--- config.mk ---
export PLATFORM = ihp-sg13g2
export DESIGN_NAME = axi_lite_read_master_flat
export DESIGN_NICKNAME = d
export VERILOG_FILES = /design/src/rtl/axi_lite_read_master_if.sv /design/src/rtl/axi_lite_read_master.sv /design/src/flat_wrapper.sv
export SDC_FILE = /design/constraint.sdc
export NUM_CORES = 1
export LEC_CHECK = 0
export ABC_AREA = 1
export BUFFER_PORTS_ARGS = -buffer_cell sg13g2_buf_1
export CAP_MARGIN = 20
export CORE_ASPECT_RATIO = 1.75
export CORE_MARGIN = 30
export CORE_UTILIZATION = 45
export CTS_BUF_LIST = sg13g2_buf_4 sg13g2_buf_8
export CTS_CLUSTER_DIAMETER = 60
export DETAILED_ROUTE_END_ITERATION = 10
export GPL_ROUTABILITY_DRIVEN = 0
export PLACE_DENSITY_LB_ADDON = 0.08
export SETUP_SLACK_MARGIN = 0.02
export SYNTH_ARGS = -nofsm -noshare
export SYNTH_HDL_FRONTEND = slang
export SYNTH_SLANG_ARGS = --single-unit
--- constraint.sdc ---
create_clock -name axi_aclk -period 3.15 [get_ports axi_aclk]
set_clock_uncertainty 0.15 [all_clocks]
set_input_delay 0.945 -clock axi_aclk [delete_from_list [all_inputs] [get_ports axi_aclk]]
set_output_delay 0.945 -clock axi_aclk [all_outputs]
set_load 0.02 [all_outputs]
--- src/rtl/axi_lite_read_master_if.sv ---
// Bus bundle for the AXI-Lite read initiator: user command, AR/R channels, response
// port and status. The master modport is the initiator's view.
interface axi_lite_read_master_if #(
    parameter int ADDR_WIDTH = 4,
    parameter int DATA_WIDTH = 32
);
    logic                  cmd_valid;
    logic                  cmd_ready;
    logic [ADDR_WIDTH-1:0] cmd_addr;
    logic [ADDR_WIDTH-1:0] cmd_len;
    logic [ADDR_WIDTH-1:0] axi_araddr;
    logic                  axi_arvalid;
    logic                  axi_arready;
    logic [DATA_WIDTH-1:0] axi_rdata;
    logic                  axi_rvalid;
    logic                  axi_rready;
    logic [DATA_WIDTH-1:0] rsp_data;
    logic [ADDR_WIDTH-1:0] rsp_addr;
    logic                  rsp_last;
    logic                  rsp_valid;
    logic                  rsp_ready;
    logic                  busy;
    logic                  timeout_err;

    modport master (
        input  cmd_valid, cmd_addr, cmd_len,
        output cmd_ready,
        output axi_araddr, axi_arvalid,
        input  axi_arready,
        input  axi_rdata, axi_rvalid,
        output axi_rready,
        output rsp_data, rsp_addr, rsp_last, rsp_valid,
        input  rsp_ready,
        output busy, timeout_err
    );

    modport slave (
        output cmd_valid, cmd_addr, cmd_len,
        input  cmd_ready,
        input  axi_araddr, axi_arvalid,
        output axi_arready,
        output axi_rdata, axi_rvalid,
        input  axi_rready,
        input  rsp_data, rsp_addr, rsp_last, rsp_valid,
        output rsp_ready,
        input  busy, timeout_err
    );
endinterface

--- src/rtl/axi_lite_read_master.sv ---
// AXI-Lite read initiator: expands (addr, len) into single-beat reads of consecutive
// addresses, one outstanding at a time, with a per-phase timeout on AR and R.
module axi_lite_read_master #(
    parameter int ADDR_WIDTH     = 4,
    parameter int DATA_WIDTH     = 32,
    parameter int ADDR_STRIDE    = 1,
    parameter int TIMEOUT_CYCLES = 255
) (
    input logic                    axi_aclk,
    input logic                    axi_areset,
    axi_lite_read_master_if.master bus
);
    localparam int TW = (TIMEOUT_CYCLES < 2) ? 1 : $clog2(TIMEOUT_CYCLES + 1);

    typedef enum logic [1:0] {S_IDLE, S_AR, S_R, S_RSP} state_e;

    state_e                state_q, state_d;
    logic [ADDR_WIDTH-1:0] addr_q, addr_d;
    logic [ADDR_WIDTH-1:0] rem_q, rem_d;
    logic [ADDR_WIDTH-1:0] rsp_addr_q, rsp_addr_d;
    logic [DATA_WIDTH-1:0] rsp_data_q, rsp_data_d;
    logic                  rsp_last_q, rsp_last_d;
    logic                  terr_q, terr_d;
    logic [TW-1:0]         tmr_q, tmr_d;
    logic                  expire;

    // Expiry means this is the TIMEOUT_CYCLES-th consecutive cycle without a handshake.
    assign expire = (TIMEOUT_CYCLES != 0) && (tmr_q == TW'(TIMEOUT_CYCLES - 1));

    always_ff @(posedge axi_aclk or posedge axi_areset) begin
        if (axi_areset) begin
            state_q    <= S_IDLE;
            addr_q     <= '0;
            rem_q      <= '0;
            rsp_addr_q <= '0;
            rsp_data_q <= '0;
            rsp_last_q <= 1'b0;
            terr_q     <= 1'b0;
            tmr_q      <= '0;
        end else begin
            state_q    <= state_d;
            addr_q     <= addr_d;
            rem_q      <= rem_d;
            rsp_addr_q <= rsp_addr_d;
            rsp_data_q <= rsp_data_d;
            rsp_last_q <= rsp_last_d;
            terr_q     <= terr_d;
            tmr_q      <= tmr_d;
        end
    end

    always_comb begin
        state_d    = state_q;
        addr_d     = addr_q;
        rem_d      = rem_q;
        rsp_addr_d = rsp_addr_q;
        rsp_data_d = rsp_data_q;
        rsp_last_d = rsp_last_q;
        terr_d     = 1'b0;
        tmr_d      = tmr_q;
        unique case (state_q)
            S_IDLE: begin
                if (bus.cmd_valid) begin
                    addr_d  = bus.cmd_addr;
                    rem_d   = bus.cmd_len;
                    tmr_d   = '0;
                    state_d = S_AR;
                end
            end
            S_AR: begin
                // Handshake is checked first so it wins over a same-cycle expiry.
                if (bus.axi_arready) begin
                    tmr_d   = '0;
                    state_d = S_R;
                end else if (expire) begin
                    terr_d  = 1'b1;
                    state_d = S_IDLE;
                end else begin
                    tmr_d = tmr_q + 1'b1;
                end
            end
            S_R: begin
                if (bus.axi_rvalid) begin
                    rsp_data_d = bus.axi_rdata;
                    rsp_addr_d = addr_q;
                    rsp_last_d = (rem_q == '0);
                    state_d    = S_RSP;
                end else if (expire) begin
                    terr_d  = 1'b1;
                    state_d = S_IDLE;
                end else begin
                    tmr_d = tmr_q + 1'b1;
                end
            end
            S_RSP: begin
                if (bus.rsp_ready) begin
                    if (rsp_last_q) begin
                        state_d = S_IDLE;
                    end else begin
                        addr_d  = addr_q + ADDR_WIDTH'(ADDR_STRIDE);
                        rem_d   = rem_q - 1'b1;
                        tmr_d   = '0;
                        state_d = S_AR;
                    end
                end
            end
            default: state_d = S_IDLE;
        endcase
    end

    // Handshake outputs decode straight from the state register, so they never
    // depend combinationally on the partner's ready/valid.
    assign bus.cmd_ready   = (state_q == S_IDLE) && !axi_areset;
    assign bus.axi_arvalid = (state_q == S_AR);
    assign bus.axi_rready  = (state_q == S_R);
    assign bus.rsp_valid   = (state_q == S_RSP);
    assign bus.busy        = (state_q != S_IDLE);
    assign bus.axi_araddr  = addr_q;
    assign bus.rsp_data    = rsp_data_q;
    assign bus.rsp_addr    = rsp_addr_q;
    assign bus.rsp_last    = rsp_last_q;
    assign bus.timeout_err = terr_q;
endmodule

--- src/flat_wrapper.sv ---
// flat-port wrapper written by rule: the top's interface ports become plain ports
module axi_lite_read_master_flat 
#(
    parameter int ADDR_WIDTH     = 4,
    parameter int DATA_WIDTH     = 32,
    parameter int ADDR_STRIDE    = 1,
    parameter int TIMEOUT_CYCLES = 255
)
  (axi_aclk, axi_areset, bus_cmd_valid, bus_cmd_addr, bus_cmd_len, bus_cmd_ready, bus_axi_araddr, bus_axi_arvalid, bus_axi_arready, bus_axi_rdata, bus_axi_rvalid, bus_axi_rready, bus_rsp_data, bus_rsp_addr, bus_rsp_last, bus_rsp_valid, bus_rsp_ready, bus_busy, bus_timeout_err);
  axi_lite_read_master_if #(.ADDR_WIDTH(ADDR_WIDTH), .DATA_WIDTH(DATA_WIDTH)) bus_i ();
  input logic axi_aclk;
  input logic axi_areset;
  input wire logic [$bits(bus_i.cmd_valid)-1:0] bus_cmd_valid;
  input wire logic [$bits(bus_i.cmd_addr)-1:0] bus_cmd_addr;
  input wire logic [$bits(bus_i.cmd_len)-1:0] bus_cmd_len;
  output wire logic [$bits(bus_i.cmd_ready)-1:0] bus_cmd_ready;
  output wire logic [$bits(bus_i.axi_araddr)-1:0] bus_axi_araddr;
  output wire logic [$bits(bus_i.axi_arvalid)-1:0] bus_axi_arvalid;
  input wire logic [$bits(bus_i.axi_arready)-1:0] bus_axi_arready;
  input wire logic [$bits(bus_i.axi_rdata)-1:0] bus_axi_rdata;
  input wire logic [$bits(bus_i.axi_rvalid)-1:0] bus_axi_rvalid;
  output wire logic [$bits(bus_i.axi_rready)-1:0] bus_axi_rready;
  output wire logic [$bits(bus_i.rsp_data)-1:0] bus_rsp_data;
  output wire logic [$bits(bus_i.rsp_addr)-1:0] bus_rsp_addr;
  output wire logic [$bits(bus_i.rsp_last)-1:0] bus_rsp_last;
  output wire logic [$bits(bus_i.rsp_valid)-1:0] bus_rsp_valid;
  input wire logic [$bits(bus_i.rsp_ready)-1:0] bus_rsp_ready;
  output wire logic [$bits(bus_i.busy)-1:0] bus_busy;
  output wire logic [$bits(bus_i.timeout_err)-1:0] bus_timeout_err;
  assign bus_i.cmd_valid = bus_cmd_valid;
  assign bus_i.cmd_addr = bus_cmd_addr;
  assign bus_i.cmd_len = bus_cmd_len;
  assign bus_cmd_ready = bus_i.cmd_ready;
  assign bus_axi_araddr = bus_i.axi_araddr;
  assign bus_axi_arvalid = bus_i.axi_arvalid;
  assign bus_i.axi_arready = bus_axi_arready;
  assign bus_i.axi_rdata = bus_axi_rdata;
  assign bus_i.axi_rvalid = bus_axi_rvalid;
  assign bus_axi_rready = bus_i.axi_rready;
  assign bus_rsp_data = bus_i.rsp_data;
  assign bus_rsp_addr = bus_i.rsp_addr;
  assign bus_rsp_last = bus_i.rsp_last;
  assign bus_rsp_valid = bus_i.rsp_valid;
  assign bus_i.rsp_ready = bus_rsp_ready;
  assign bus_busy = bus_i.busy;
  assign bus_timeout_err = bus_i.timeout_err;
  axi_lite_read_master #(.ADDR_WIDTH(ADDR_WIDTH), .DATA_WIDTH(DATA_WIDTH), .ADDR_STRIDE(ADDR_STRIDE), .TIMEOUT_CYCLES(TIMEOUT_CYCLES)) u_core (.axi_aclk(axi_aclk), .axi_areset(axi_areset), .bus(bus_i));
endmodule
== Yosys cells after proc, flatten, opt, wreduce, memory -nomap -nowiden ==
Cells that the tools add are included.

* Flip-flop bits (word level): 56
* Input bits: 46
* Output and inout port bits: 47

* Add/subtract/negate cells: 3
* Equality and inequality tests: 8
* Mux-type cells: 26
* Reduce and logical (&&, ||, !) cells: 10

{| class="wikitable"
|+ Operator list
! operator !! count
|-
| 8-bit two-way mux || 6
|-
| 8-bit one-hot mux with 4 select lines || 1
|-
| 4-bit two-way mux || 6
|-
| 4-bit one-hot mux with 2 select lines || 2
|-
| 2-bit two-way mux || 5
|-
| 8-bit by 1-bit adder with 8-bit output (second input constant) || 1
|-
| 8-bit == test (second input constant) || 1
|-
| 2-bit one-hot mux with 4 select lines || 1
|-
| 4-bit AND reduction || 2
|-
| 2-bit != test (second input constant) || 3
|-
| 4-bit by 1-bit adder with 4-bit output (second input constant) || 1
|-
| 2-bit == test (second input constant) || 2
|-
| 4-bit zero test || 1
|-
| 1-bit two-way mux || 4
|-
| 2-bit AND reduction || 2
|-
| 2-bit nonzero test || 2
|-
| 4-bit by 1-bit subtractor with 4-bit output (second input constant) || 1
|-
| 2-bit by 1-bit == test with 1-bit output (second input constant) || 1
|-
| 2-bit zero test || 1
|-
| 2-bit by 1-bit != test with 1-bit output (second input constant) || 1
|-
| 1-bit one-hot mux with 2 select lines || 1
|-
| 1-bit logical AND || 1
|-
| 1-bit zero test || 1
|}

== Longest topological paths before layout ==
Gate-level depths: netlist (run 1).

* Word-level depth: 4
* Depth in mapped cells: 10
* Depth with buffers taken out: 9

== Least setup slack after synthesis (run 1) ==
No wires, ideal clock.

* Path type: input to output
* Start: in axi_areset
* End: out bus_cmd_ready
* Arrival time: 1091 ps
* Setup slack: 964 ps
* Stages on the path: 1
* Cells stage by stage: nor2_1

* Cells in the longest elaborated chain, start to end: 2

{| class="wikitable"
|+ Ends and longest elaborated chain
! item !! RTL line !! source
|-
| from (decl) || flat_wrapper.sv:12 || <nowiki>input logic axi_areset;</nowiki>
|-
| 1-bit zero test (no source line) || - ||
|-
| 1-bit logical AND || axi_lite_read_master.sv:113 || <nowiki>assign bus.cmd_ready = (state_q == S_IDLE) && !axi_areset;</nowiki>
|-
| to (decl) || flat_wrapper.sv:16 || <nowiki>output wire logic [$bits(bus_i.cmd_ready)-1:0] bus_cmd_ready;</nowiki>
|}

No other way between the ends.

== Worst setup path in the final report (run 1) ==
Ends and elaborated chain as after synthesis.

==> results of run 1 <==
[routing by layer]
metal   global-route usage (%)  up-vias  routed length (um)
Metal3                    8.30        8                4500
Metal5                       0        -                   0
Metal2                    12.5      832                5010
Metal1                       -     1048                   -
Metal4                       0        0                  61
[stage by stage]
stage	util (%)	hold WS, ps	cells	worst slack, ps
2_1_floorplan	-	113	239	866
3_3_place_gp	52.5	125	339	857
3_5_place_dp	52.5	129	339	847
4_1_cts	53.8	146	348	847
5_1_grt	53.8	168	348	838
6_report	53.8	144	348	857
[synthesized netlist by cell type (5+ instances only)]
master     n
o21ai_1   16
mux2_1    32
nand2_1   35
nor2b_1    5
nand2b_1   7
dfrbpq_1  56
nor2_1    18
nand3_1    9
a21oi_1   13
inv_1     23
[kinds of logic after synthesis]
| logic type | Yosys count |
|---|---|
| DFF | 56 |
| xor gates and xnor gates | 3 |
| muxes | 32 |
| and+or+nand+nor | 86 |
| AOI/OAI and AO/OA | 30 |
| buffers and inverters | 32 |
[power by group]
part | total [uW] | internal [uW] | switching (uW)
Clock | 247 | 105 | 141
Combinational | 919 | 365 | 555
Sequential | 1520 | 1400 | 118
Total | 2690 | 1870 | 814
[worst min-delay path: stages (launching register included)]
cell	delay, ps
dfrbpq_1	190
a21oi_1	40
nor2_1	30
[state kept, by name, summed over array words and instances, names as in the netlist]
register / flops
u_core.bus.rsp_data: 32
u_core.bus.rsp_addr: 4
u_core.bus.rsp_last: 1
u_core.state_q: 2
u_core.tmr_q: 8
u_core.rem_q: 4
u_core.bus.axi_araddr: 4
u_core.bus.timeout_err: 1
[worst paths after layout]
kind	start	end	slack, ps	cells past startpoint
max	axi_areset	bus_cmd_ready	860	3
min	u_core.tmr_q[3]$_DFFE_PP0P_	u_core.tmr_q[3]$_DFFE_PP0P_	140	2
max reg2reg	u_core.state_q[1]$_DFFE_PP0P_	u_core.bus.axi_araddr[2]$_DFFE_PP0P_	1710	8
min reg2reg	u_core.tmr_q[3]$_DFFE_PP0P_	u_core.tmr_q[3]$_DFFE_PP0P_	140	2
max in group asynchronous	axi_areset	u_core.bus.rsp_data[21]$_DFFE_PP0P_	1390	4
min in group asynchronous	axi_areset	u_core.rem_q[3]$_DFFE_PP0P_	940	2
[final cells by class]
| class | count | share of cell area, % |
|---|---|---|
| Clock buffer | 9 | 2.42 |
| Timing Repair Buffer | 108 | 14.6 |
| Multi-Input combinational cell | 151 | 29.6 |
| Inverter | 24 | 2.52 |
| Sequential cell | 56 | 50.9 |
==> reports/qor.yml, run 1 <==
outcome:
  status: "finished clean"
clocking:
  cts_tree: "built"
  cts_resized: 0
  cts.sinks: 56
  clk_transition_reported_paths_ps: 50
  ctsHoldBuffers: 0
  clk_path_buf_depth: 2
  cts_buffers: 9
  clockRootBuffer: "buf_4"
  cts-htree-levels: 3
  postCtsSetupBuffers: 0
  clk_latency_ps: 230
finish:
  mostFrequentLayoutCell: "buf_1"
  multi_input_area_mm2: 0.00160
  register_area_mm2: 0.00274
  nNetsFinal: 396
  fill_cells: 584
  insertedDiodeCount: 0
  drive_above_1_share_pct: 5.46
  final_design_area_no_fill_mm2: 0.00539
  final_cell_mix: "107 x buf_1, 56 x dfrbpq_1, 35 x nand2_1"
  synthToLayoutAreaGrowth_pct: 18.1
global_route:
  grt_remaining_overflow: 0
  grt_antenna_before_repair: 0
  grt_pass1_wl_um: 14200
  track_usage_pct: 5.08
  grt_pass1_vias: 2080
  grt_max_degree: 9
timing:
  fanout_violations: 0
  setup_viol: 0
  maxSlewHeadroom_pct: 90.6
  tightest_slew_ps: 236
  final.period_utilization_pct: 72.8
  setup_tns_ps: 0
  rsz0062_at_grt: "no"
  fmax_ghz: 0.436
  slew_viol_final: 0
  hold_viol: 0
  fin_crit_ps: 2290
power_and_ir_drop:
  power_density_mw_per_mm2: 498
  leakage_uw: 0.312
  finalPower_uw: 2690
  peakVddDrop_mv: 5.36
routing:
  drc: 0
  drt-total-wl_um: 9580
  dr_total_vias: 1888
  drt_first_pass_iters: 4
  first_iter_violations: 73
  drtAntennaViolNets: 0
  via_per_inst: 5.43
  routedWlPerCell_um: 27.5
worst_setup_path:
  worstSetupEndpointType: "output pin"
  worstPathCellList: "buf_1, nor2_1, buf_1"
  path_buf_inv: 2
  crit_path_start_kind: "input port"
  crit_top_cell: "buf_1"
  critPathTopFamily: "buffers and inverters"
  cp_slowest_cell: "buf_1"
  cp_max_fo: 2
  required_ps: 2050
  slowest_delay_ps: 130
  worstPathArrival_ps: 1200
  crit_type: "in -> out"
synthesis:
  netlist_instances: 239
  synth_flop_cell: "dfrbpq_1"
  synth-xor-area-share_pct: 0.954
  post_synth.cell_area_avg_um2: 19.1
  yosysSeqAreaShare_pct: 60.1
  yosys_warnings: 1
  synth-seq-cells: 56
  synth_comb_area_leader: "simple AND/OR/NAND/NOR gates"
  synth_cell_types: 21
  yosys-mux-area-fraction_pct: 12.7
  synth_nets: 285
  synth_area_leader_cell: "dfrbpq_1"
  synth-compound-area-share_pct: 6.00
  synth.top_cell.area_share_pct: 60.1
  synth_area_leaders: "dfrbpq_1 60%, mux2_1 13%, nand2_1 5.6%"
  synthSimpleGateAreaFrac_pct: 15.3
  synth_area_mm2: 0.00457
die:
  dieWidth_um: 136
  ioPinCount: 93
  core-area_mm2: 0.0100
  die_h_um: 193
  row_count: 35
  tapCellCount: 0
  die-area_mm2: 0.0263
  start_util_pct: 45.5
hold_path:
  hold_path_class: "reg -> reg"
place:
  place_area_mm2: 0.00526
  place_hpwl_um: 8040
  numPortBuffers: 92
flow_run:
  cap_viol_max_count: 0
No activity file was read; power rests on OpenSTA's default activity.
==> inputs of run 2 (changes only) <==
--- a/config.mk
+++ b/config.mk
@@ -5,7 +5,7 @@
 export SDC_FILE = /design/constraint.sdc
 export NUM_CORES = 1
 export LEC_CHECK = 0
-export ABC_AREA = 1
+export ABC_AREA = 0
 export BUFFER_PORTS_ARGS = -buffer_cell sg13g2_buf_1
 export CAP_MARGIN = 20
 export CORE_ASPECT_RATIO = 1.75
==> constraint.sdc (replaced) <==
create_clock -name axi_aclk -period 1.92 [get_ports axi_aclk]
set_clock_uncertainty 0.15 [all_clocks]
set_input_delay 0.576 -clock axi_aclk [delete_from_list [all_inputs] [get_ports axi_aclk]]
set_output_delay 0.576 -clock axi_aclk [all_outputs]
set_load 0.02 [all_outputs]
==> reports/qor.yml, run 2 <==
clocking:
  ctsHoldBuffers: 0  # unchanged
  postCtsSetupBuffers: 0  # unchanged
  cts.sinks: 56  # unchanged
  cts_resized: 0  # unchanged
  cts_tree: "built"
  cts_buffers: 9  # unchanged
  clk_path_buf_depth: 2  # unchanged
  clockRootBuffer: "buf_4"
  clk_transition_reported_paths_ps: 50  # about the same
  clk_latency_ps: 240  # about the same
  cts-htree-levels: 3  # unchanged
finish:
  final_cells: 351  # +0.86%
  mostFrequentLayoutCell: "buf_1"
  drive_above_1_share_pct: 5.41  # -0.047 points
  synthToLayoutAreaGrowth_pct: 16.9
  largest_reg_flops: 32  # unchanged
  final_design_area_no_fill_mm2: 0.00560  # +3.8%
  nNetsFinal: 399  # +0.76%
  insertedDiodeCount: 0  # unchanged
  final_cell_mix: "111 x buf_1, 56 x dfrbpq_1, 38 x mux2_1"
routing:
  drc: 0  # unchanged
  drtAntennaViolNets: 0  # unchanged
  dr_total_vias: 2078  # +10%
  drt-total-wl_um: 10600  # +10%
  via_per_inst: 5.92  # +9.1%
  routedWlPerCell_um: 30.1  # +9.4%
  first_iter_violations: 97  # +33%
  metal3WireLength_um: 4420  # -2.0%
  dr_wl_metal4_um: 129  # +110%
  drt_first_pass_iters: 4  # unchanged
  metal2_length_um: 6020  # +20%
worst_setup_path:
  path_buf_inv: 2  # unchanged
  critPathTopFamily: "flip-flops"
  worstPathCellList: "nand2_2, inv_2, buf_1"
  crit_path_start_kind: "register"
  slowest_delay_ps: 290  # +160 ps
  worstSetupEndpointType: "output pin"
  crit_type: "reg -> out"
  required_ps: 1190  # -860 ps
  worstPathArrival_ps: 960  # -240 ps
  cp_slowest_cell: "dfrbpq_1"
  cp_max_fo: 8  # +6
timing:
  fmax_ghz: 0.594
  setup_tns_ps: 0  # unchanged
  slew_viol_final: 0  # unchanged
  fanout_violations: 0  # unchanged
  tightest_slew_ps: 254  # +18.1 ps
  hold_viol: 0  # unchanged
  worst_slack_ps: 236  # -621 ps
  setup_viol: 0  # unchanged
  maxSlewHeadroom_pct: 89.9  # -0.72 points
  final.period_utilization_pct: 87.7
  fin_crit_ps: 1680
  rsz0062_at_grt: "no"
place:
  place_inst: 342  # +0.88%
  place_hpwl_um: 8880  # +10%
  numPortBuffers: 92  # unchanged
  place_area_mm2: 0.00547  # +3.9%
  place_ws_ps: 316  # -531 ps
die:
  start_util_pct: 45.5  # about the same
  ioPinCount: 93  # unchanged
  die_h_um: 196  # +1.7%
  tapCellCount: 0  # unchanged
  die-area_mm2: 0.0271  # +3.0%
  row_count: 36  # +2.9%
  core-area_mm2: 0.0105  # +4.8%
  dieWidth_um: 138  # +1.4%
synthesis:
  yosys_warnings: 1  # unchanged
  synth_top_cells_by_count: "56 x dfrbpq_1, 38 x mux2_1, 21 x o21ai_1"
  yosysMostFrequentCell: "dfrbpq_1"
  yosysSeqAreaShare_pct: 57.3  # -2.8 points
  synth.top_cell.area_share_pct: 57.3  # -2.8 points
  synth_cell_types: 31  # +48%
  synth_area_leaders: "dfrbpq_1 57%, mux2_1 14%, o21ai_1 4.0%"
  synth-seq-cells: 56  # unchanged
  synth_area_mm2: 0.00479  # +4.9%
  netlist_instances: 237  # -0.84%
  synth_area_leader_cell: "dfrbpq_1"
  synth_nets: 283  # -0.70%
  post_synth.cell_area_avg_um2: 20.2  # +5.8%
  synth_flop_cell: "dfrbpq_1"
power_and_ir_drop:
  power_density_mw_per_mm2: 779  # +56%
  leakage_uw: 0.330  # +5.6%
  peakVddDrop_mv: 8.56  # +60%
global_route:
  grt_pass1_vias: 2146  # +3.2%
  grt_antenna_before_repair: 0  # unchanged
  grt_remaining_overflow: 0  # unchanged
  grt_max_degree: 9  # unchanged
  grt_pass1_wl_um: 15700  # +11%
  track_usage_pct: 5.39  # +0.31 points
hold_path:
  hold_path_class: "reg -> reg"
outcome:
  status: "finished clean"
flow_run:
  cap_viol_max_count: 0  # unchanged
run 2: cell count changes after synthesis, sizes merged, moves of 4 or more:
cell,before,now
a21o,0,4
a21oi,13,6
a22oi,1,7
and2,0,4
mux2,32,38
nand2,39,14
nor2,21,9
nor3,4,12
o21ai,16,21
run 2: worst register-to-register path, delay by kind of cell (launching register included):
family	cells	stage delay [ps]
AO/OA/AOI/OAI	2	210
buffers and inverters	2	290
flip-flops	1	290
AND/OR/NAND/NOR	2	320
run 2: power breakdown:
part           internal, uW  switching [uW]
Combinational           613             870
Sequential             2280             190
Clock                   173             232
Total                  3070            1290
run 2: area by class of cell:
type                    instances  area [um^2]
clock buffers                   9          131
inverters                      21          118
fillers                       614         4920
repair buffers                114          838
flip-flops and latches         56         2740
multi-input cells             151         1770
run 2: cells by family after synthesis:
kind of cell | count (synthesis) | synth area share, %
compound gates | 41 | 8.78
buf+inv | 30 | 5.83
flops | 56 | 57.3
mux | 38 | 14.4
simple gates | 72 | 13.7
run 2: final timing paths:
kind / start / to / slack [ps] / cells past startpoint
setup / recovery: u_core.state_q[0]$_DFFE_PP0P_ / bus_rsp_valid / 240 / 3
min in group asynchronous: axi_areset / u_core.tmr_q[2]$_DFFE_PP0P_ / 470 / 2
setup reg to reg: u_core.state_q[0]$_DFFE_PP0P_ / u_core.bus.axi_araddr[3]$_DFFE_PP0P_ / 550 / 6
hold reg to reg: u_core.bus.rsp_addr[3]$_DFFE_PP0P_ / u_core.bus.rsp_addr[3]$_DFFE_PP0P_ / 140 / 2
hold / removal: u_core.bus.rsp_addr[3]$_DFFE_PP0P_ / u_core.bus.rsp_addr[3]$_DFFE_PP0P_ / 140 / 2
max in group asynchronous: axi_areset / u_core.bus.rsp_addr[3]$_DFFE_PP0P_ / 740 / 4
run 2: per-layer routing:
layer	GRT usage, %	vias to the layer above	share of wire, %
Metal5	0	-	0
Metal3	7.92	17	42
Metal4	0	0	1.2
Metal2	14.4	956	57
Metal1	-	1105	-
run 2: per-stage QoR:
step,util (%),hold WS (ps),total power (uW)
floorplan,-,123,3540
global placement,52.0,122,3990
detailed placement,52.0,125,4010
CTS,53.2,139,4420
global route,53.2,148,4620
finish,53.2,135,4360
